$ cat config.mk
export PLATFORM = ihp-sg13g2
export DESIGN_NAME = if_id_queue_flat
export DESIGN_NICKNAME = d
export VERILOG_FILES = /design/src/rtl/if_id_queue_if.sv /design/src/rtl/if_id_queue.sv /design/src/flat_wrapper.sv
export SDC_FILE = /design/constraint.sdc
export NUM_CORES = 1
export LEC_CHECK = 0
export ABC_CLOCK_PERIOD_IN_PS = 1200
export BUFFER_PORTS_ARGS = -buffer_cell sg13g2_buf_1
export CORE_MARGIN = 20
export CORE_UTILIZATION = 40
export CTS_CLUSTER_SIZE = 5
export DETAILED_ROUTE_END_ITERATION = 8
export PLACE_DENSITY = 0.69
export SYNTH_ARGS = -nofsm -noshare
export SYNTH_HDL_FRONTEND = slang
export SYNTH_SLANG_ARGS = --single-unit
$ cat constraint.sdc
create_clock -name clk -period 1.2 [get_ports clk]
set_input_delay 0 -clock clk [delete_from_list [all_inputs] [get_ports clk]]
set_output_delay 0 -clock clk [all_outputs]
set_load 0.02 [all_outputs]
$ cat src/rtl/if_id_queue_if.sv
// if_id_queue_if
// Bundles the fetch-side and decode-side signals of the fetch/decode
// instruction queue.
//   Fetch side : inValid, inPC, inInstruction (to queue), full (from queue)
//   Decode side: outReady, flush (to queue),
//                outValid, outPC, outInstruction (from queue)
//   Debug      : count (from queue), the current occupancy
// master modport: the fetch/decode stages that drive the queue.
// slave modport : the queue itself.
interface if_id_queue_if #(
    parameter int WORD_LEN = 16,
    parameter int DEPTH    = 4
);
    logic                      inValid;
    logic [WORD_LEN-1:0]       inPC;
    logic [WORD_LEN-1:0]       inInstruction;
    logic                      full;
    logic                      outReady;
    logic                      outValid;
    logic [WORD_LEN-1:0]       outPC;
    logic [WORD_LEN-1:0]       outInstruction;
    logic                      flush;
    logic [$clog2(DEPTH):0]    count;

    modport master (
        output inValid, inPC, inInstruction, outReady, flush,
        input  full, outValid, outPC, outInstruction, count
    );

    modport slave (
        input  inValid, inPC, inInstruction, outReady, flush,
        output full, outValid, outPC, outInstruction, count
    );
endinterface

$ cat src/rtl/if_id_queue.sv
// if_id_queue
// Instruction queue between fetch and decode. Buffers {PC, instruction}
// pairs in a DEPTH-entry circular buffer and presents the oldest entry
// show-ahead to decode. Fetch is frozen only when the queue is full; a
// branch/jump flush discards every queued entry.
// Ports:
//   clk - rising-edge clock
//   rst - synchronous active-high reset (clears pointers, count, storage)
//   q   - if_id_queue_if slave: fetch push side, decode pop side, flush,
//         full/outValid status and the debug occupancy count
module if_id_queue #(
    parameter int WORD_LEN = 16,
    parameter int DEPTH    = 4
) (
    input  logic clk,
    input  logic rst,
    if_id_queue_if.slave q
);
    localparam int PTR_W = $clog2(DEPTH);
    localparam int CNT_W = PTR_W + 1;

    logic [WORD_LEN-1:0] pcMem_q    [DEPTH];
    logic [WORD_LEN-1:0] instrMem_q [DEPTH];
    logic [PTR_W-1:0]    rdPtr_q, rdPtr_d;
    logic [PTR_W-1:0]    wrPtr_q, wrPtr_d;
    logic [CNT_W-1:0]    count_q, count_d;
    logic                push, pop;

    // Status is decoded purely from the registered count, so full has no
    // path from outReady: a pop at count==DEPTH does not free room for a
    // push in that same cycle.
    assign q.full     = (count_q == CNT_W'(DEPTH));
    assign q.outValid = (count_q != '0);
    assign q.count    = count_q;

    // Show-ahead head entry, forced to zero when nothing is queued.
    assign q.outPC          = q.outValid ? pcMem_q[rdPtr_q]    : '0;
    assign q.outInstruction = q.outValid ? instrMem_q[rdPtr_q] : '0;

    // A flush wins over both handshakes; the push it collides with is on
    // the wrong path and must never be stored.
    assign push = q.inValid && !q.full && !q.flush;
    assign pop  = q.outValid && q.outReady && !q.flush;

    // Next-state for pointers and occupancy.
    always_comb begin
        rdPtr_d = rdPtr_q;
        wrPtr_d = wrPtr_q;
        count_d = count_q;
        if (q.flush) begin
            rdPtr_d = '0;
            wrPtr_d = '0;
            count_d = '0;
        end else begin
            if (push) begin
                wrPtr_d = wrPtr_q + PTR_W'(1);
            end
            if (pop) begin
                rdPtr_d = rdPtr_q + PTR_W'(1);
            end
            case ({push, pop})
                2'b10:   count_d = count_q + CNT_W'(1);
                2'b01:   count_d = count_q - CNT_W'(1);
                default: count_d = count_q;
            endcase
        end
    end

    // State registers and storage. Storage is cleared on reset so the
    // outputs never show stale data after a reset.
    always_ff @(posedge clk) begin
        if (rst) begin
            rdPtr_q <= '0;
            wrPtr_q <= '0;
            count_q <= '0;
            for (int i = 0; i < DEPTH; i++) begin
                pcMem_q[i]    <= '0;
                instrMem_q[i] <= '0;
            end
        end else begin
            rdPtr_q <= rdPtr_d;
            wrPtr_q <= wrPtr_d;
            count_q <= count_d;
            if (push) begin
                pcMem_q[wrPtr_q]    <= q.inPC;
                instrMem_q[wrPtr_q] <= q.inInstruction;
            end
        end
    end
endmodule

$ cat src/flat_wrapper.sv
// flat-port wrapper written by rule: the top's interface ports become plain ports
module if_id_queue_flat 
#(
    parameter int WORD_LEN = 16,
    parameter int DEPTH    = 4
)
  (clk, rst, q_inValid, q_inPC, q_inInstruction, q_outReady, q_flush, q_full, q_outValid, q_outPC, q_outInstruction, q_count);
  if_id_queue_if #(.WORD_LEN(WORD_LEN), .DEPTH(DEPTH)) q_i ();
  input  logic clk;
  input  logic rst;
  input wire logic [$bits(q_i.inValid)-1:0] q_inValid;
  input wire logic [$bits(q_i.inPC)-1:0] q_inPC;
  input wire logic [$bits(q_i.inInstruction)-1:0] q_inInstruction;
  input wire logic [$bits(q_i.outReady)-1:0] q_outReady;
  input wire logic [$bits(q_i.flush)-1:0] q_flush;
  output wire logic [$bits(q_i.full)-1:0] q_full;
  output wire logic [$bits(q_i.outValid)-1:0] q_outValid;
  output wire logic [$bits(q_i.outPC)-1:0] q_outPC;
  output wire logic [$bits(q_i.outInstruction)-1:0] q_outInstruction;
  output wire logic [$bits(q_i.count)-1:0] q_count;
  assign q_i.inValid = q_inValid;
  assign q_i.inPC = q_inPC;
  assign q_i.inInstruction = q_inInstruction;
  assign q_i.outReady = q_outReady;
  assign q_i.flush = q_flush;
  assign q_full = q_i.full;
  assign q_outValid = q_i.outValid;
  assign q_outPC = q_i.outPC;
  assign q_outInstruction = q_i.outInstruction;
  assign q_count = q_i.count;
  if_id_queue #(.WORD_LEN(WORD_LEN), .DEPTH(DEPTH)) u_core (.clk(clk), .rst(rst), .q(q_i));
endmodule
==> results of run 1 <==
## final cells by class
| class | instances | area share, % |
|---|---|---|
| Timing Repair Buffer | 193 | 15.5 |
| Inverter | 2 | 0.0613 |
| Clock inverter | 9 | 0.276 |
| Clock buffer | 49 | 8.47 |
| Multi-Input combinational cell | 395 | 32.3 |
| Tie cell | 137 | 5.60 |
| Sequential cell | 137 | 37.8 |
## cells in the mapped netlist
cell type | number | share of area (%)
a21oi_1 | 7 | 0.49
or3_2 | 1 | 0.11
buf_4 | 9 | 1.0
nor2b_1 | 162 | 11
or2_1 | 1 | 0.069
mux4_1 | 32 | 9.3
xnor2_1 | 2 | 0.22
nor2_1 | 10 | 0.56
buf_2 | 5 | 0.35
buf_1 | 27 | 1.5
nand3_1 | 1 | 0.069
dfrbpq_1 | 137 | 51
a22oi_1 | 1 | 0.083
tiehi | 1 | 0.056
nand2_1 | 3 | 0.17
xor2_1 | 3 | 0.33
nor3_2 | 2 | 0.25
nand3b_1 | 4 | 0.39
mux2_1 | 128 | 18
nor4_1 | 1 | 0.083
buf_8 | 6 | 1.1
and2_1 | 33 | 2.3
nand2b_2 | 1 | 0.11
inv_1 | 2 | 0.083
buf_16 | 2 | 0.69
o21ai_1 | 1 | 0.069
nand2b_1 | 2 | 0.14
## sequential cells by signal (all words and copies together), names as in the netlist, named ones only
signal and cells:
u_core.q.count 3, u_core.rdPtr_q 2, u_core.instrMem_q 64, u_core.pcMem_q 64, u_core.wrPtr_q 2
## what timing repair did
item                                    4_1_cts  5_1_grt
hold endpoints to repair                    136        0
endpoints found under the setup margin       32       86
setup buffers                                 8        5
gates resized for setup                      54       34
pin swaps                                     9       13
hold buffers                                 34        0
## kinds of logic after synthesis
kind of cell,after synthesis
multiplexers,160
XOR/XNOR,5
flip-flops,137
AO/OA/AOI/OAI,9
AND/OR/NAND/NOR,221
other,1
buffers and inverters,51
## cell usage in the layout (no fill, tap or decap), types with 4 or more instances in the layout
cell	n
dlygate4sd3_1	34
nand3b_1	4
buf_8	81
buf_4	10
a21oi_1	6
buf_1	78
mux2_1	128
and2_2	5
tiehi	137
inv_1	11
and2_1	28
mux4_1	32
buf_2	19
nor2b_1	162
nor2_1	10
dfrbpq_2	5
dfrbpq_1	132
buf_16	20
## worst max-delay path: stages, from the launching register on
cell,delay (ns)
dfrbpq_2,0.22
buf_8,0.12
buf_16,0.09
mux4_1,0.23
and2_1,0.09
buf_2,0.09
## report_power, final
part	switching [mW]	internal, mW
Combinational	0.271	0.350
Clock	1.65	3.97
Sequential	0.0239	6.29
## routing by layer
| layer | vias up | global-route usage (%) | part of all wire, % |
|---|---|---|---|
| Metal1 | 2685 | - | - |
| Metal5 | - | 0 | 0 |
| Metal3 | 23 | 10.9 | 44 |
| Metal4 | 0 | 0.0547 | 0.69 |
| Metal2 | 2086 | 15.9 | 55 |
## worst paths after layout
path | startpoint | to | slack [ns] | cells past startpoint
hold reg to reg | u_core.wrPtr_q[0] | u_core.wrPtr_q[0] | 0.33 | 2
setup reg to reg | u_core.q.count[0] | u_core.pcMem_q[0][10] | 0.04 | 7
setup / recovery | flip-flop | q_outPC[8] | -0.004 | 5
hold / removal | q_flush | u_core.pcMem_q[2][1] | 0.05 | 4
## per-stage QoR
stage / hold WS (ns) / setup slack [ns]
detailed placement: 0.220 / 0.0942
global route: 0.0329 / -0.0705
global placement: 0.219 / 0.123
finish: 0.0457 / -0.00372
CTS: 0.0277 / -0.0473
floorplan: 0.129 / 0.0259
==> metrics.txt, run 1 <==
post-synthesis cell type count=27; Setup Crit Path Kind=reg2out; nets=952; I/O Buffers=73; flops & latches, synth=137; Rows=47; Critical Path End Type=primary output; final instance area=17800 µm²; unrepaired setup endpoints after global routing=true; largest net degree at the start of global routing=17; Max Cap Viol=0; share of cells above drive strength 1=15.7%; All-Layer GR Usage=6.57%; HP Class=in2reg; Metal4 WL=160 µm; Fmax=0.831 GHz; Final Non-Filler Cells=922; final hold viol count=0; Post-DP Area=14900 µm²; Syn Inst Count=584; drt wl/cell=25.3 µm; post-route DRC violation count=0; Worst Path Required=1.20 ns; Setup crit start kind=flip-flop; GP Congestion=0.503; number of global-route vias before repair=5438; Layout fillers=1690; fin util=55.4%; max-fanout violation count=1; # setup viols final=2; CP Data Arrival Time=1.20 ns; Die X=221 µm; DR WL Metal3=10300 µm; gr ovfl total=0; combinational family with the most area after synthesis=multiplexers; Clk Tree Root Cell=buf_8; post-synthesis xor/xnor area fraction=0.556%; max-slew violations=0; die area=48700 µm²; cts bufs inserted=49; CTS Buffer Depth=3; Power Density=707 nW/µm²; Tightest Pin Transition=0.208 ns; crit-path max FO=6; wl on Metal2=12800 µm; Yosys warnings=1; failing checks=max-fanout violations, negative setup slack; placed cells=817; Vias=4794; post-route ant nets=0; Period minus WS final=1.20 ns; DR iter-0 viols=117; diode count=0; Final WS setup=-0.00372 ns; Compound-Gate Fraction of Synth Area=0.639%; Area growth syn-to-layout=36.1%; worst rel slew slack=91.7%; Top Ports=74; syn avg cell area=22.4 µm²; tapcell count=0; simple-gate share of the synthesized area=15.5%; multiplexer area fraction after synthesis=27.1%; VDD IR max=12.8 mV; setup_tns=-0.00637 ns; flip-flop and latch area=6720 µm²; Die Y-Extent=221 µm; synthesized area=13100 µm²; Pleak=1040 nW; status=finished with violations; Tot Pwr=12.6 mW; first-pass GRT wire length=36300 µm; clock-pin slew on the worst setup and hold paths=0.02 ns; Core Area=32100 µm²; H-tree Lvls=5; post-route clock period utilization=100%; clk_skew=0.00858 ns; register area share after synthesis=51.4%; CTS sink cnt=137; DP HPWL=17000 µm; Starting Density=40.7%; antenna violations before repair=0; Clk Latency, worst-skew pair=0.37 ns; total wire length=23300 µm; CTS tree=built; via/cell ratio=5.20; multi-input logic area=5740 µm²; drt pass-1 iters=4
Note: power is estimated with default switching activity, not from simulation.
==> inputs of run 2 (changes only) <==
--- a/config.mk
+++ b/config.mk
@@ -7,7 +7,6 @@
 export LEC_CHECK = 0
 export ABC_CLOCK_PERIOD_IN_PS = 1200
 export BUFFER_PORTS_ARGS = -buffer_cell sg13g2_buf_1
-export CORE_MARGIN = 20
 export CORE_UTILIZATION = 40
 export CTS_CLUSTER_SIZE = 5
 export DETAILED_ROUTE_END_ITERATION = 8
==> metrics.txt, run 2 (same netlist as run 1, synthesis figures left out) <==
failing checks=max-fanout violations, negative setup slack; Clk Latency, worst-skew pair=0.37 ns; commonest cells after routing, fill and taps aside=nor2b_1 (162), tiehi (137), dfrbpq_1 (132), mux2_1 (128), buf_1 (86); share of cells above drive strength 1=15.7%; Flop pwr share=50.2%; crit-path cells=buf_8 -> or3_2 -> buf_8 -> buf_16 -> and2_1 -> buf_8; Final WS setup=-0.0197 ns; antenna violations before repair=0; All-Layer GR Usage=6.70%; max-fanout violation count=1; post-route clock period utilization=102%; VDD IR max=14.5 mV; internal power=10.6 mW; HP Class=in2reg; Final Non-Filler Cells=935; Period minus WS final=1.22 ns; Slowest cell on crit path=or3_2; Logic pwr share=5.1%; worst rel slew slack=90.4%; drt pass-1 iters=4; unrepaired setup endpoints after global routing=true; Switching Fraction=15.5%; diode count=0; DR iter-0 viols=220; Pleak=1030 nW; Fmax=0.820 GHz; nets=965; Area growth syn-to-layout=37.3%; Vias=4969; Die X=216 µm; CTS sink cnt=137; setup_tns=-0.149 ns; die area=46500 µm²; gr ovfl total=0; status=finished with violations; crit path buf inv count=4; total wire length=23300 µm; most common cell after layout, fill and taps aside=nor2b_1; max-slew violations=0; Die Y-Extent=216 µm; # setup viols final=25; GP Congestion=0.486; CP Data Arrival Time=1.22 ns; Core Area=32000 µm²; Setup Crit Path Kind=reg2out; I/O Buffers=73; NetSw=1.96 mW; DP HPWL=16400 µm; cts bufs inserted=49; Tightest Pin Transition=0.241 ns; number of global-route vias before repair=5426; clk_skew=0.00785 ns; Power Density=702 nW/µm²; Critical Path End Type=primary output; post-route DRC violation count=0; Clk pwr share=44.7%; Rows=47; post-route ant nets=0; tapcell count=0; CP top delay family=buffers and inverters; Top cell by count, worst path=buf_8; placed cells=815; Starting Density=40.8%; clock-pin slew on the worst setup and hold paths=0.02 ns; first-pass GRT wire length=35600 µm; via/cell ratio=5.31; H-tree Lvls=5; Layout fillers=1625; CTS tree=built; Worst Path Required=1.20 ns; largest net degree at the start of global routing=17; CP max stage delay=0.22 ns; Clk Tree Root Cell=buf_8; Top Ports=74; CTS Buffer Depth=3; Setup crit start kind=flip-flop; Max Cap Viol=0; final hold viol count=0; crit-path max FO=8; drt wl/cell=24.9 µm
run 2: cell types whose count changed in the layout (fill, tap and decap cells not counted):
| cell | change |
|---|---|
| and2_1 | +3 |
| dlygate4sd3_1 | +1 |
| nor2_2 | +1 |
| buf_16 | +7 |
| buf_1 | +8 |
| nor2_1 | -1 |
| buf_4 | -2 |
| buf_8 | -13 |
| and2_2 | -3 |
| buf_2 | +12 |
run 2: worst reg2reg max path, stage by stage (launching register included):
cell and delay, ns:
dfrbpq_2 0.19, buf_2 0.09, nand2b_2 0.10, o21ai_1 0.14, nor3_2 0.19, buf_8 0.14, buf_16 0.08, mux2_1 0.16
run 2: area by class of cell:
class	instances	area [µm²]	area share, %
Sequential cell	137	6720	37.5
Multi-Input combinational cell	395	5730	32.0
Timing Repair Buffer	206	2920	16.3
Clock buffer	49	1500	8.39
Tie cell	137	994	5.55
Clock inverter	9	49.0	0.273
Inverter	2	10.9	0.0607
run 2: final timing paths:
kind | startpoint | end | slack (ns) | cells after the start
setup / recovery | u_core.q.count[1] | q_outPC[12] | -0.02 | 6
hold / removal | rst | u_core.wrPtr_q[1] | 0.06 | 3
setup reg to reg | u_core.q.count[0] | u_core.pcMem_q[0][10] | -0.01 | 7
hold reg to reg | u_core.rdPtr_q[1] | flip-flop | 0.33 | 2
run 2: power groups by stage:
stage / combinational, mW / sequential, mW / clock, mW
3_3_place_gp: 0.485 / 6.36 / 0
5_1_grt: 0.700 / 6.32 / 5.90
2_1_floorplan: 0.362 / 6.35 / 0
6_report: 0.643 / 6.31 / 5.63
3_5_place_dp: 0.487 / 6.36 / 0
4_1_cts: 0.612 / 6.31 / 5.69
run 2: repair_timing:
| item | 4_1_cts | 5_1_grt |
|---|---|---|
| gates resized for setup | 74 | 34 |
| endpoints found under the setup margin | 32 | 132 |
| setup buffers | 12 | 15 |
| pin swaps | 1 | 11 |
| endpoints found under the hold margin | 135 | 0 |
| hold buffers | 35 | 0 |
run 2: layer usage:
metal / vias up / global-route usage [%] / wire length, µm / share of wire (%)
Metal1: 2703 / - / - / -
Metal2: 2202 / 16.1 / 12400 / 53
Metal5: - / 0 / 0 / 0
Metal4: 0 / 0 / 434 / 1.9
Metal3: 64 / 11.2 / 10500 / 45
run 2: per-stage QoR:
stage | area, µm² | util, % | worst slack (ns) | power (mW) | hold WS [ns]
after global routing | 17900 | 56.1 | -0.101 | 12.9 | 0.102
after detailed placement | 14700 | 46.1 | 0.0674 | 6.85 | 0.223
after floorplan | 14000 | - | 0.0259 | 6.72 | 0.129
after global placement | 14700 | 46.1 | 0.0657 | 6.85 | 0.218
after CTS | 17500 | 54.6 | -0.0456 | 12.6 | 0.0537
final | 17900 | 56.1 | -0.0197 | 12.6 | 0.0638
==> inputs of run 3 (changes only) <==
--- a/config.mk
+++ b/config.mk
@@ -11,6 +11,7 @@
 export CTS_CLUSTER_SIZE = 5
 export DETAILED_ROUTE_END_ITERATION = 8
 export PLACE_DENSITY = 0.69
+export RECOVER_POWER = 25
 export SYNTH_ARGS = -nofsm -noshare
 export SYNTH_HDL_FRONTEND = slang
 export SYNTH_SLANG_ARGS = --single-unit
==> metrics.txt, run 3 (same netlist as run 1, synthesis figures left out) <==
status=finished with violations; failing checks=max-fanout violations, negative setup slack; DR WL Metal3=10500 µm; cts bufs inserted=49; Starting Density=40.8%; Core Area=32000 µm²; post-route ant nets=0; most common cell after layout, fill and taps aside=nor2b_1; tapcell count=0; final hold viol count=0; VDD IR max=14.5 mV; Clk Latency, worst-skew pair=0.37 ns; Setup Crit Path Kind=reg2reg; setup_tns=-1.01 ns; drt pass-1 iters=4; Area growth syn-to-layout=37.2%; share of cells above drive strength 1=15.4%; # setup viols final=67; Clk Tree Root Cell=buf_8; HP Class=in2reg; diode count=0; Tot Pwr=12.6 mW; Top Ports=74; total wire length=23300 µm; CTS tree=built; CTS Buffer Depth=3; CTS sink cnt=137; commonest cells after routing, fill and taps aside=nor2b_1 (162), tiehi (137), dfrbpq_1 (132), mux2_1 (128), buf_1 (86); DP HPWL=16400 µm; Final WS setup=-0.0362 ns; GP Congestion=0.486; unrepaired setup endpoints after global routing=true; number of global-route vias before repair=5426; Metal4 WL=255 µm; clk_skew=0.00787 ns; Tightest Pin Transition=0.249 ns; max-fanout violation count=1; post-route clock period utilization=103%; Pleak=1030 nW; largest net degree at the start of global routing=17; Critical Path End Type=flip-flop; crit-path max FO=8; worst rel slew slack=90.1%; Worst Path Required=1.44 ns; Vias=4973; nets=965; drt wl/cell=24.9 µm; gr ovfl total=0; H-tree Lvls=5; Die X=216 µm; CP Data Arrival Time=1.48 ns; clock-pin slew on the worst setup and hold paths=0.02 ns; I/O Buffers=73; Power Density=702 nW/µm²; post-route DRC violation count=0; max-slew violations=0; Setup crit start kind=flip-flop; Die Y-Extent=216 µm; DR iter-0 viols=207; Layout fillers=1627; Fmax=0.809 GHz; Max Cap Viol=0; via/cell ratio=5.32; Period minus WS final=1.24 ns; die area=46500 µm²; Rows=47; wl on Metal2=12500 µm; antenna violations before repair=0; first-pass GRT wire length=35600 µm; All-Layer GR Usage=6.70%
## run 3: cell types whose count changed in the layout (fill, tap and decap cells not counted)
cell,previous run,this run
nor2_2,1,0
nor2_1,9,10
nand2b_1,2,3
a21oi_1,6,7
nand2b_2,1,0
a21oi_2,1,0
## run 3: worst max-delay path: stages (launching register included)
cell and delay [ns]:
dfrbpq_2 0.19, buf_1 0.10, nand2b_1 0.11, o21ai_1 0.25, nor3_2 0.13, buf_8 0.11
buf_16 0.08, mux2_1 0.13
## run 3: path summary, 6_finish.rpt
path | from | endpoint | slack [ns] | depth (start not counted)
worst max register to register | u_core.q.count[2] | u_core.pcMem_q[0][10] | -0.04 | 7
worst max-delay path | u_core.q.count[2] | u_core.pcMem_q[0][10] | -0.04 | 7
worst min-delay path | rst | u_core.wrPtr_q[1] | 0.07 | 3
worst min register to register | u_core.rdPtr_q[1] | flip-flop | 0.33 | 2
## run 3: cell type report
cell class              instances  area, µm²  area share, %
repair buffers                206       2920           16.3
tie cells                     137        994           5.55
clock inverters                 9       49.0          0.273
clock buffers                  49       1500           8.40
multi-input cells             395       5720           31.9
inverters                       2       10.9         0.0608
flip-flops and latches        137       6720           37.5
## run 3: repair_timing
action                                  4_1_cts  5_1_grt
setup buffers                                12       15
endpoints found under the setup margin       32      132
hold buffers                                 35        0
resized for setup                            74       34
cloned                                        0        0
pin swaps                                     1       11
hold endpoints to repair                    135        0
## run 3: per-stage QoR
step | util, % | hold slack, ns | setup slack, ns | cells | instance area, µm²
floorplan | - | 0.129 | 0.0259 | 720 | 14000
global placement | 46.1 | 0.218 | 0.0657 | 815 | 14700
detailed placement | 46.1 | 0.223 | 0.0674 | 815 | 14700
CTS | 54.6 | 0.0537 | -0.0456 | 920 | 17500
global route | 56.0 | 0.102 | -0.125 | 935 | 17900
finish | 56.0 | 0.0669 | -0.0362 | 935 | 17900
## run 3: metal layers
metal,track usage [%],share of wire [%],vias to the layer above
Metal1,-,-,2706
Metal2,16.1,54,2215
Metal3,11.2,45,52
Metal4,0,1.1,0
Metal5,0,0,-
## run 3: power breakdown
part	internal, mW	switching [mW]
combinational	0.368	0.274
sequential	6.29	0.0237
clock	3.97	1.66
total	10.6	1.96
